===== config.mk =====
export PLATFORM = asap7
export DESIGN_NAME = comp_seq_param_flat
export DESIGN_NICKNAME = d
export VERILOG_FILES = /design/src/rtl/comp_seq_param_if.sv /design/src/rtl/comp_seq_param.sv /design/src/flat_wrapper.sv
export SDC_FILE = /design/constraint.sdc
export NUM_CORES = 1
export LEC_CHECK = 0
export ABC_AREA = 1
export BUFFER_PORTS_ARGS = -buffer_cell BUFx2_ASAP7_75t_R
export CAP_MARGIN = 20
export CORE_UTILIZATION = 62
export CORNER = BC
export DETAILED_ROUTE_END_ITERATION = 12
export PLACE_DENSITY = 0.84
export SETUP_SLACK_MARGIN = 50.0
export SLEW_MARGIN = 20
export SYNTH_ARGS = -nofsm -noshare
export SYNTH_HDL_FRONTEND = slang
export SYNTH_SLANG_ARGS = --single-unit

===== constraint.sdc =====
# times in ps, capacitances in fF
create_clock -name clk -period 260 [get_ports clk]
set_input_delay 13 -clock clk [delete_from_list [all_inputs] [get_ports clk]]
set_output_delay 13 -clock clk [all_outputs]
set_load 1 [all_outputs]

===== src/rtl/comp_seq_param_if.sv =====
// rtl/comp_seq_param_if.sv - request/result bundle for the digit-serial comparator
//
// Purpose : groups the comparison request (start, signed_mode, A, B) and the
//           result/status signals (busy, done, G, E, L) of comp_seq_param.
// Signals : start        request a comparison (sampled only while idle)
//           signed_mode  1 = two's-complement compare, 0 = unsigned
//           A, B         WIDTH-bit operands, sampled together with start
//           busy         high while the compare is running
//           done         one-cycle pulse marking a new result
//           G, E, L      registered one-hot result: A>B, A==B, A<B
// Modports: master drives the request, slave is the comparator.
interface comp_seq_param_if #(
   parameter int WIDTH = 8
);
   logic             start;
   logic             signed_mode;
   logic [WIDTH-1:0] A;
   logic [WIDTH-1:0] B;
   logic             busy;
   logic             done;
   logic             G;
   logic             E;
   logic             L;

   modport master (
      output start, signed_mode, A, B,
      input  busy, done, G, E, L
   );

   modport slave (
      input  start, signed_mode, A, B,
      output busy, done, G, E, L
   );
endinterface


===== src/rtl/comp_seq_param.sv =====
// rtl/comp_seq_param.sv - digit-serial magnitude comparator, MSB digit first
//
// Purpose : compares two WIDTH-bit operands DIGIT bits per cycle starting at
//           the most significant digit and stops at the first differing
//           digit (or after the last digit when all are equal).
// Ports   : clk  single clock, rising edge
//           rst  synchronous active-high reset
//           bus  comp_seq_param_if slave modport (start, signed_mode, A, B in;
//                busy, done, G, E, L out)
// Params  : WIDTH operand width (2..64), DIGIT bits per cycle, WIDTH % DIGIT == 0
module comp_seq_param #(
   parameter int WIDTH = 8,
   parameter int DIGIT = 1
) (
   input  logic            clk,
   input  logic            rst,
   comp_seq_param_if.slave bus
);

   localparam int N  = WIDTH / DIGIT;
   localparam int CW = (N > 1) ? $clog2(N) : 1;
   localparam logic [WIDTH-1:0] MSB_MASK = {1'b1, {(WIDTH-1){1'b0}}};

   typedef enum logic [1:0] {
      IDLE = 2'd0,
      RUN  = 2'd1,
      DONE = 2'd2
   } state_t;

   state_t           r_state;
   state_t           w_next;
   logic [WIDTH-1:0] r_a;
   logic [WIDTH-1:0] r_b;
   logic [CW-1:0]    r_cnt;
   logic             r_g;
   logic             r_e;
   logic             r_l;

   logic [DIGIT-1:0] w_da;
   logic [DIGIT-1:0] w_db;
   logic             w_diff;
   logic             w_last;
   logic [WIDTH-1:0] w_flip;

   // Top digit of each shift register is the one under comparison.
   assign w_da   = r_a[WIDTH-1 -: DIGIT];
   assign w_db   = r_b[WIDTH-1 -: DIGIT];
   assign w_diff = (w_da != w_db);
   assign w_last = (r_cnt == CW'(N - 1));

   // Inverting the sign bit maps two's-complement order onto unsigned order,
   // so the datapath only ever needs an unsigned compare.
   assign w_flip = bus.signed_mode ? MSB_MASK : '0;

   always_comb begin
      w_next = r_state;
      case (r_state)
         IDLE:    if (bus.start) w_next = RUN;
         RUN:     if (w_diff || w_last) w_next = DONE;
         DONE:    w_next = IDLE;
         default: w_next = IDLE;
      endcase
   end

   always_ff @(posedge clk) begin
      if (rst) begin
         r_state <= IDLE;
         r_a     <= '0;
         r_b     <= '0;
         r_cnt   <= '0;
         r_g     <= 1'b0;
         r_e     <= 1'b0;
         r_l     <= 1'b0;
      end else begin
         r_state <= w_next;
         case (r_state)
            IDLE: begin
               if (bus.start) begin
                  r_a   <= bus.A ^ w_flip;
                  r_b   <= bus.B ^ w_flip;
                  r_cnt <= '0;
               end
            end
            RUN: begin
               if (w_diff) begin
                  r_g <= (w_da > w_db);
                  r_e <= 1'b0;
                  r_l <= (w_da < w_db);
               end else if (w_last) begin
                  r_g <= 1'b0;
                  r_e <= 1'b1;
                  r_l <= 1'b0;
               end else begin
                  r_a   <= r_a << DIGIT;
                  r_b   <= r_b << DIGIT;
                  r_cnt <= r_cnt + CW'(1);
               end
            end
            default: ;
         endcase
      end
   end

   assign bus.busy = (r_state == RUN);
   assign bus.done = (r_state == DONE);
   assign bus.G    = r_g;
   assign bus.E    = r_e;
   assign bus.L    = r_l;

endmodule


===== src/flat_wrapper.sv =====
// flat-port wrapper written by rule: the top's interface ports become plain ports
module comp_seq_param_flat 
#(
   parameter int WIDTH = 8,
   parameter int DIGIT = 1
)
  (clk, rst, bus_start, bus_signed_mode, bus_A, bus_B, bus_busy, bus_done, bus_G, bus_E, bus_L);
  comp_seq_param_if #(.WIDTH(WIDTH)) bus_i ();
  input  logic clk;
  input  logic rst;
  input wire logic [$bits(bus_i.start)-1:0] bus_start;
  input wire logic [$bits(bus_i.signed_mode)-1:0] bus_signed_mode;
  input wire logic [$bits(bus_i.A)-1:0] bus_A;
  input wire logic [$bits(bus_i.B)-1:0] bus_B;
  output wire logic [$bits(bus_i.busy)-1:0] bus_busy;
  output wire logic [$bits(bus_i.done)-1:0] bus_done;
  output wire logic [$bits(bus_i.G)-1:0] bus_G;
  output wire logic [$bits(bus_i.E)-1:0] bus_E;
  output wire logic [$bits(bus_i.L)-1:0] bus_L;
  assign bus_i.start = bus_start;
  assign bus_i.signed_mode = bus_signed_mode;
  assign bus_i.A = bus_A;
  assign bus_i.B = bus_B;
  assign bus_busy = bus_i.busy;
  assign bus_done = bus_i.done;
  assign bus_G = bus_i.G;
  assign bus_E = bus_i.E;
  assign bus_L = bus_i.L;
  comp_seq_param #(.WIDTH(WIDTH), .DIGIT(DIGIT)) u_core (.clk(clk), .rst(rst), .bus(bus_i));
endmodule

Word level (Yosys, flattened, before mapping)
Index checks and enable logic that the tools add are counted.
{"block": "classes", "n_eq_ne": 8, "add_sub_neg": 1, "mul": 0, "n_reduce_logical": 7, "shift": 0, "n_mux": 21, "magnitude_cmp": 2, "n_div": 0, "bitwise_logic": 2}
{"operator": "$mux W8", "n": 7}
{"operator": "$pmux W8 S2", "n": 2}
{"operator": "$xor A8 B8 Y8", "n": 2}
{"operator": "$mux W3", "n": 3}
{"operator": "$ne A2 B2 Y1 const B", "n": 3}
{"operator": "$pmux W3 S2", "n": 1}
{"operator": "$mux W1", "n": 5}
{"operator": "$mux W2", "n": 2}
{"operator": "$pmux W2 S2", "n": 1}
{"operator": "$reduce_and A2 Y1", "n": 2}
{"operator": "$reduce_and A4 Y1", "n": 1}
{"operator": "$reduce_bool A2 Y1", "n": 2}
{"operator": "$add A3 B1 Y3 const B", "n": 1}
{"operator": "$eq A3 B3 Y1 const B", "n": 1}
{"operator": "$eq A2 B1 Y1 const B", "n": 1}
{"operator": "$eq A2 B2 Y1 const B", "n": 1}
{"operator": "$logic_not A2 Y1", "n": 1}
{"operator": "$ne A2 B1 Y1 const B", "n": 1}
{"operator": "$gt A1 B1 Y1", "n": 1}
{"operator": "$logic_or A1 B1 Y1", "n": 1}
{"operator": "$lt A1 B1 Y1", "n": 1}
{"operator": "$ne A1 B1 Y1", "n": 1}
{"block": "word_totals", "inputBits": 20, "n_memories": 0, "out_inout_bits": 5, "rom_bits": 0, "ramBits": 0, "latchBits": 0, "register_bits": 24, "elab_cells": 48}

Logic depth before layout (Yosys ltp)
Gate-level depths: netlist of the first run.
{"block": "depth", "ltp_word": 4, "depth_mapped": 7, "ltp_nobuf": 6}

Least setup slack after synthesis of the first run
OpenSTA, ideal clock, no wires.
{"block": "synth_timing", "path_kind": "reg2reg", "from": "register u_core.r_state[1]", "to": "register u_core.r_a[1]", "path_slack_ps": 103.3, "path_stages_with_launch": 8, "synth_period_minus_slack_ps": 156.7, "setup_ps": 11.6, "t_arrival_ps": 145.0, "path_cell_list": "DFFHQNx1 -> INVx2 -> NOR2x2 -> INVx3 -> NOR3x2 -> BUFx6f -> OAI21x1 -> AOI21x1"}
{"block": "synth_via", "elab_chain_len": 3}
{"element": "from (decl)", "line_no": "comp_seq_param.sv:30", "source": "state_t r_state;"}
{"element": "from (signal assigned)", "line_no": "comp_seq_param.sv:75", "source": "r_state <= w_next;"}
{"element": "$eq A2 B1 Y1 / $logic_not A2 Y1 (equally long branches)", "line_no": "comp_seq_param.sv:76", "source": "case (r_state)"}
{"element": "$ne A2 B2 Y1 (no source line) / $reduce_bool A2 Y1 (equally long branches)"}
{"element": "$reduce_and A4 Y1 (no source line)"}
{"element": "to (signal assigned)", "line_no": "comp_seq_param.sv:79", "source": "r_a <= bus.A ^ w_flip;"}
{"element": "to (signal assigned)", "line_no": "comp_seq_param.sv:94", "source": "r_a <= r_a << DIGIT;"}
{"element": "to (decl)", "line_no": "comp_seq_param.sv:32", "source": "logic [WIDTH-1:0] r_a;"}
Several ways; a longest one is shown, not always the timed one.
A chain may end at the register's enable or synchronous reset.

Worst setup path after layout of the first run
{"block": "layout_timing", "from": "register u_core.r_state[1]", "to": "output bus_busy"}
{"block": "layout_via", "elab_chain_len": 1}
{"element": "$eq A2 B1 Y1", "line_no": "comp_seq_param.sv:104", "source": "assign bus.busy = (r_state == RUN);"}
{"element": "to (decl)", "line_no": "flat_wrapper.sv:15", "source": "output wire logic [$bits(bus_i.busy)-1:0] bus_busy;"}
No other way between the ends.

==> results.yml, run 1 <==
outcome:
  status: "complete, no violations"
drt:
  vias_per_cell: 5.90
  wl_per_cell_microns: 1.39
  routed_wl_microns: 366
  postRouteAntennaNets: 0
  drt-initial-drc-count: 16
  drc: 0
  vias: 1553
  first_pass_iters: 2
worst_setup_path:
  crit_required_ps: 247
  path_max_fanout: 33
  r2r_setup_slack_ps: 69
  start_kind: "flop"
  cp-end-kind: "output port"
  cp.arrival_ps: 191
  path_class: "reg2out"
logic_synthesis:
  ys.flop_type: "DFFHQNx1"
  ys_seq_area_frac: 0.311
  synth_xor_area_frac: 0.0286
  synth_area_per_cell_sq_um: 0.120
  yosysTopAreaCell: "DFFHQNx1"
  synth-compound-area-share: 0.380
  synthMostInstantiatedCell: "OAI21x1"
  synthAdderAreaFrac: 0
  yosys.area_share.simple: 0.151
  ys_ff_latch: 24
  async_reset_ff_frac: 0
  synth_cells: 188
  synth_comb_area_leader: "compound AO/OA/AOI/OAI gates"
  synthTopCellsByCount: "49 x OAI21x1, 36 x INVx1, 24 x DFFHQNx1"
  synth_top_area_frac: 0.311
  syn-cell-area_sq_um: 22.5
  yosysWarnings: 1
  synthDistinctLibCells: 20
  syn-num-nets: 208
  synth.area.top_cells: "DFFHQNx1 31%, OAI21x1 25%, AOI21x1 9.9%"
grt:
  grt_max_degree: 34
  grtUsageTotal: 0.0747
  grt_pass1_wl_microns: 650
  grt_pass1_vias: 1616
  grt_overflow: 0
cells_and_area:
  drive_gt1_frac: 0.276
  stdcell_count: 263
  stdcell_area_sq_um: 25.9
  fillers: 179
  antenna_cells: 0
  area_growth_pct: 15.4
  nets: 242
clocking:
  ctsLongestPathBuffers: 2
  clock_sinks: 24
  postCtsSetupBuffers: 0
  cts_made_buffers: 3
  clk_latency_ps: 36
  cts_resized: 0
  postCtsHoldBufs: 14
  h-tree-depth: 1
  clkTransAtPathRegs_ps: 31
  cts_tree: "done"
  cts_root_buf: "BUFx2"
timing:
  timing.slew.headroom: 0.672
  rsz0062_at_grt: "false"
  fin_crit_ps: 204
  slew_viol_final: 0
  worstMarginPinSlew_ps: 105
  holdWs_ps: 2.10
  hold_viol_final: 0
  fmax_ghz: 4.89
  setup_tns_ps: 0
  finalClockSkew_ps: 3.00
  setup_slack_ps: 55.7
  period_share: 0.786
  setup_viol: 0
placement:
  dp_hpwl_microns: 265
  portBuffers: 24
  dpl_worst_slack_ps: 69.1
  placed_cells: 245
  place_area_sq_um: 24.6
  gp_congestion: 0.475
die:
  num_io_pins: 25
  die-area_sq_um: 64.3
  rows: 21
  start_util: 0.667
  core-area_sq_um: 33.7
  die_h_microns: 8.02
  die_w_microns: 8.02
power:
  power.density_nw_per_um2: 14100
  ir_drop_mv: 4.35
  leakage_nw: 14.3
min_path:
  min_path_type: "in2reg"
flow_run:
  maxCapViolCount: 0
[worst max-delay path, stage by stage (launching register included)]
cell	delay (ps)
DFFHQNx1	51
INVx2	12
NOR2x2	10
BUFx3	36
BUFx2	30
[flip-flops by register name (all words and copies together), names as in the netlist]
signal / flops
u_core.bus.E: 1
u_core.r_state: 2
u_core.bus.G: 1
u_core.r_cnt: 3
u_core.r_a: 8
u_core.bus.L: 1
u_core.r_b: 8
[power breakdown]
group	switching [W]	total, W	internal (W)	leakage, nW
Combinational	0.0000844	0.000132	0.0000476	10.2
Sequential	0.00000821	0.000166	0.000158	3.92
Clock	0.0000437	0.0000688	0.0000251	0.217
[layer usage]
layer	up-vias	routed length, microns	track usage
M7	-	0	0
M6	0	0	0
M5	0	20	0.0296
M4	20	23	0.0182
M3	71	196	0.165
M2	806	126	0.149
M1	656	-	-
[cell families (layout without fill, tap and decap cells)]
group,Yosys count,in the layout
AO/OA/AOI/OAI,74,74
XOR/XNOR,4,4
buffers and inverters,51,84
flip-flops,24,24
AND/OR/NAND/NOR,35,35
[layout by cell type (no fill, tap or decap)]
cell      instances
OR2x2             1
AND3x1            3
XNOR2x2           3
XOR2x2            1
BUFx4f            1
NOR2x2            1
NOR3x1            1
INVx1            36
DFFHQNx1         24
NAND2x1          18
BUFx3             3
NOR2x1           10
INVx2             2
OAI21x1          49
BUFx2            41
AOI21x1          19
NOR3x2            1
OA21x2            6
INVx3             1
[path summary, 6_finish.rpt]
path	from	cells after the start	end
worst max-delay path	u_core.r_state[1]	4	bus_busy
worst min-delay path	bus_A[0]	4	u_core.r_a[0]
worst max register to register	u_core.r_cnt[0]	6	u_core.r_a[0]
worst min register to register	u_core.r_cnt[2]	1	u_core.r_cnt[2]
[area by class of cell]
class,instances,area (sq um),share of cell area
Tap cell,42,1.22,0.0472
Timing Repair Buffer,41,3.03,0.117
Multi-Input combinational cell,113,12.6,0.485
Clock buffer,4,0.335,0.0129
Sequential cell,24,7.00,0.270
Inverter,39,1.76,0.0680
[stage by stage]
stage | power, W | utilization
after floorplan | 0.000289 | -
final | 0.000367 | 0.770
after global placement | 0.000297 | 0.730
after detailed placement | 0.000299 | 0.730
after global routing | 0.000377 | 0.770
after CTS | 0.000367 | 0.770
Power figures use the tool's default switching activity.
==> run 2: changes to the inputs <==
--- a/config.mk
+++ b/config.mk
@@ -8,10 +8,10 @@
 export ABC_AREA = 1
 export BUFFER_PORTS_ARGS = -buffer_cell BUFx2_ASAP7_75t_R
 export CAP_MARGIN = 20
-export CORE_UTILIZATION = 62
+export CORE_UTILIZATION = 52
 export CORNER = BC
 export DETAILED_ROUTE_END_ITERATION = 12
-export PLACE_DENSITY = 0.84
+export PLACE_DENSITY = 0.75
 export SETUP_SLACK_MARGIN = 50.0
 export SLEW_MARGIN = 20
 export SYNTH_ARGS = -nofsm -noshare
==> constraint.sdc (replaced) <==
# times in ps, capacitances in fF
create_clock -name clk -period 180 [get_ports clk]
set_input_delay 9 -clock clk [delete_from_list [all_inputs] [get_ports clk]]
set_output_delay 9 -clock clk [all_outputs]
set_load 1 [all_outputs]
==> results.yml, run 2 (synthesis results as in run 1) <==
timing:
  timing.slew.headroom: 0.781
  period_share: 0.860
  setup_tns_ps: 0
  rsz0062_at_grt: "true"
  slew_viol_final: 0
  fmax_ghz: 6.46
  setup_viol: 0
  fin_crit_ps: 155
  hold_viol_final: 0
  finalClockSkew_ps: 3.03
  worstMarginPinSlew_ps: 69.9
power:
  sequentialPowerShare: 0.424
  ir_drop_mv: 4.41
  p_sw_w: 0.000208
  leakage_nw: 17.4
  p_int_w: 0.000360
  p_sw_frac: 0.367
  power.density_nw_per_um2: 19500
  power_frac_clock: 0.148
  p_comb_frac: 0.428
drt:
  vias: 1666
  first_pass_iters: 2
  drc: 0
  wl_per_cell_microns: 1.43
  vias_per_cell: 5.71
  postRouteAntennaNets: 0
  drt-initial-drc-count: 13
  routed_wl_microns: 419
cells_and_area:
  largestRegisters: "u_core.r_a: 8 flops, u_core.r_b: 8 flops, u_core.r_cnt: 3 flops"
  area_growth_pct: 29.7
  antenna_cells: 0
  stdcell_area_sq_um: 29.1
  nets: 266
  final_cell_mix: "49 x OAI21x1, 42 x BUFx2, 36 x INVx1, 22 x DFFHQNx1, 19 x AOI21x1"
  drive_gt1_frac: 0.361
  fin_util: 0.688
  layout_commonest_cell: "OAI21x1"
grt:
  grt_pass1_vias: 1741
  grt_pass1_wl_microns: 721
  grt_overflow: 0
  grtUsageTotal: 0.0747
  grt_max_degree: 21
clocking:
  cts_made_buffers: 3
  clkTransAtPathRegs_ps: 30
  clock_sinks: 24
  clk_latency_ps: 36
  cts_root_buf: "BUFx2"
  h-tree-depth: 1
  ctsLongestPathBuffers: 2
  cts_tree: "done"
placement:
  gp_congestion: 0.486
  portBuffers: 24
  dp_hpwl_microns: 279
  place_area_sq_um: 25.2
worst_setup_path:
  cp-end-kind: "flop"
  path_class: "reg2reg"
  path_max_fanout: 11
  cp.arrival_ps: 179
  crit_required_ps: 204
  start_kind: "flop"
die:
  start_util: 0.531
  core-area_sq_um: 42.3
  die_h_microns: 8.57
  die-area_sq_um: 73.5
  rows: 24
  die_w_microns: 8.57
  num_io_pins: 25
outcome:
  status: "complete, no violations"
flow_run:
  maxCapViolCount: 0
min_path:
  min_path_type: "in2reg"
-- run 2: power groups by stage --
stage	sequential (W)	clock, W	combinational (W)
finish	0.000241	0.0000841	0.000243
CTS	0.000239	0.0000844	0.000238
global route	0.000241	0.0000899	0.000253
detailed placement	0.000248	0	0.000189
floorplan	0.000244	0	0.000176
global placement	0.000248	0	0.000187
-- run 2: timing repair --
action | in CTS | in global routing
setup buffers | 15 | 3
hold buffers | 17 | 0
resized for setup | 9 | 4
pin swaps | 6 | 4
setup endpoints to repair | 26 | 25
endpoints found under the hold margin | 17 | 0
-- run 2: critical path: stages (launching register included) --
cell      delay [ps]
DFFHQNx1          51
XNOR2x2           30
AOI21x1           17
BUFx6f            22
OAI21x1           10
AOI21x1            9
-- run 2: final timing paths --
| path | from | endpoint | slack, ps | depth (start not counted) |
|---|---|---|---|---|
| worst min register to register | u_core.r_a[0] | u_core.r_a[0] | 46 | 3 |
| worst max register to register | u_core.r_b[7] | u_core.r_a[3] | 25 | 5 |
| worst max-delay path | u_core.r_b[7] | u_core.r_a[3] | 25 | 5 |
| worst min-delay path | bus_A[4] | u_core.r_a[4] | 5 | 6 |
-- run 2: metal layers --
metal,global-route usage,vias up,wire length (microns)
M6,0,0,0
M3,0.175,74,233
M5,0.0213,0,15
M4,0.0258,18,27
M2,0.135,872,141
M1,-,702,-
M7,0,-,0
-- run 2: stage by stage --
stage,instances,hold WS [ps],setup WS (ps),power [W]
6_report,292,4.74,25.1,0.000568
3_3_place_gp,254,26.9,18.2,0.000434
2_1_floorplan,188,13.8,23.8,0.000421
4_1_cts,289,5.44,28.2,0.000561
5_1_grt,292,5.05,22.0,0.000585
3_5_place_dp,254,27.6,15.9,0.000437
-- run 2: final cells by class --
cell class | count | area, sq um
fillers | 221 | 13.2
well taps | 48 | 1.40
multi-input cells | 113 | 12.8
repair buffers | 65 | 5.93
inverters | 39 | 1.78
clock buffers | 3 | 0.219
flip-flops and latches | 24 | 7.03
==> run 3: changes to the inputs <==
--- a/config.mk
+++ b/config.mk
@@ -8,11 +8,12 @@
 export ABC_AREA = 1
 export BUFFER_PORTS_ARGS = -buffer_cell BUFx2_ASAP7_75t_R
 export CAP_MARGIN = 20
-export CORE_UTILIZATION = 52
+export CORE_UTILIZATION = 45
 export CORNER = BC
 export DETAILED_ROUTE_END_ITERATION = 12
-export PLACE_DENSITY = 0.75
+export PLACE_DENSITY = 0.66
 export SETUP_SLACK_MARGIN = 50.0
+export SKIP_CTS_REPAIR_TIMING = 1
 export SLEW_MARGIN = 20
 export SYNTH_ARGS = -nofsm -noshare
 export SYNTH_HDL_FRONTEND = slang
==> results.yml, run 3 (synthesis results as in run 1) <==
outcome:
  status: "complete, no violations"
power:
  power.density_nw_per_um2: 19400
  total_power_w: 0.000558
  leakage_nw: 16.6
  ir_drop_mv: 4.48
cells_and_area:
  layout_commonest_cell: "OAI21x1"
  antenna_cells: 0
  stdcell_count: 293
  fin_util: 0.606
  final_cell_mix: "49 x OAI21x1, 43 x BUFx2, 36 x INVx1, 22 x DFFHQNx1, 19 x AOI21x1"
  drive_gt1_frac: 0.358
  nets: 265
  area_growth_pct: 27.8
  largestRegisters: "u_core.r_a: 8 flops, u_core.r_b: 8 flops, u_core.r_cnt: 3 flops"
placement:
  dp_hpwl_microns: 274
  gp_congestion: 0.511
  portBuffers: 24
  placed_cells: 257
drt:
  wl_m3_microns: 203
  drt-initial-drc-count: 19
  wl_m4_microns: 18
  wl_m2_microns: 147
  routed_wl_microns: 383
  vias_per_cell: 5.49
  drc: 0
  vias: 1608
  wl_per_cell_microns: 1.31
  first_pass_iters: 4
  postRouteAntennaNets: 0
clocking:
  ctsLongestPathBuffers: 2
  cts_made_buffers: 3
  h-tree-depth: 1
  cts_tree: "done"
  cts_root_buf: "BUFx2"
  clkTransAtPathRegs_ps: 30
  clk_latency_ps: 36
  clock_sinks: 24
timing:
  timing.slew.headroom: 0.772
  rsz0062_at_grt: "true"
  finalClockSkew_ps: 3.10
  setup_tns_ps: 0
  hold_viol_final: 0
  period_share: 0.862
  slew_viol_final: 0
  setup_viol: 0
  fin_crit_ps: 155
  worstMarginPinSlew_ps: 72.9
  fmax_ghz: 6.44
flow_run:
  maxCapViolCount: 0
grt:
  grt_pass1_wl_microns: 627
  grt_max_degree: 21
  grtUsageTotal: 0.0595
  grt_pass1_vias: 1507
  grt_overflow: 0
worst_setup_path:
  cp-end-kind: "flop"
  cp.arrival_ps: 180
  crit_required_ps: 204
  start_kind: "flop"
  path_class: "reg2reg"
  path_max_fanout: 6
die:
  die_h_microns: 9.07
  rows: 25
  start_util: 0.474
  die_w_microns: 9.07
  die-area_sq_um: 82.2
  core-area_sq_um: 47.4
  num_io_pins: 25
min_path:
  min_path_type: "in2reg"
## run 3: cell types whose count changed in the layout (fill, tap and decap cells not counted)
cell,previous run,this run
BUFx6f,14,7
BUFx2,42,43
BUFx3,12,16
BUFx4f,0,1
## run 3: path summary, 6_finish.rpt
| check | slack [ps] | cells past startpoint | endpoint | startpoint |
|---|---|---|---|---|
| worst max-delay path | 25 | 6 | u_core.r_b[6] | u_core.r_cnt[1] |
| worst min-delay path | 5 | 6 | u_core.r_a[5] | bus_A[5] |
| worst max register to register | 25 | 6 | u_core.r_b[6] | u_core.r_cnt[1] |
| worst min register to register | 46 | 3 | u_core.r_b[2] | u_core.r_b[2] |
## run 3: final cells by class
class                      instances  area, sq um
inverter                          39         1.78
multi-input combinational        113         12.8
clock buffer                       3        0.219
timing repair buffer              64         5.45
tap                               50         1.46
sequential                        24         7.03
fill                             258         18.7
## run 3: through the flow
step | setup slack (ps) | hold slack (ps) | instance area [sq um]
2_1_floorplan | 23.8 | 13.8 | 22.7
5_1_grt | 20.3 | 5.25 | 28.7
4_1_cts | 5.58 | -14.1 | 25.5
3_3_place_gp | 17.8 | 27.1 | 25.3
6_report | 24.8 | 4.94 | 28.7
3_5_place_dp | 13.8 | 27.3 | 25.3
## run 3: per-layer routing
metal / global-route usage / part of all wire / up-vias
M6: 0 / 0 / 0
M4: 0.0217 / 0.047 / 16
M1: - / - / 700
M2: 0.124 / 0.38 / 843
M5: 0.0162 / 0.034 / 0
M3: 0.125 / 0.53 / 49
M7: 0 / 0 / -
## run 3: critical path, cell delays in order (launching register included)
cell and delay, ps:
DFFHQNx2 60, NOR2x2 14, NAND2x1 9, AOI21x1 17, BUFx3 23, OAI21x1 10
AOI21x1 9
## run 3: report_power, final
| group | leakage, nW | switching, W | internal, W |
|---|---|---|---|
| clock network | 0.130 | 0.0000609 | 0.0000230 |
| logic | 12.5 | 0.000132 | 0.000101 |
| registers | 4.00 | 0.0000116 | 0.000229 |
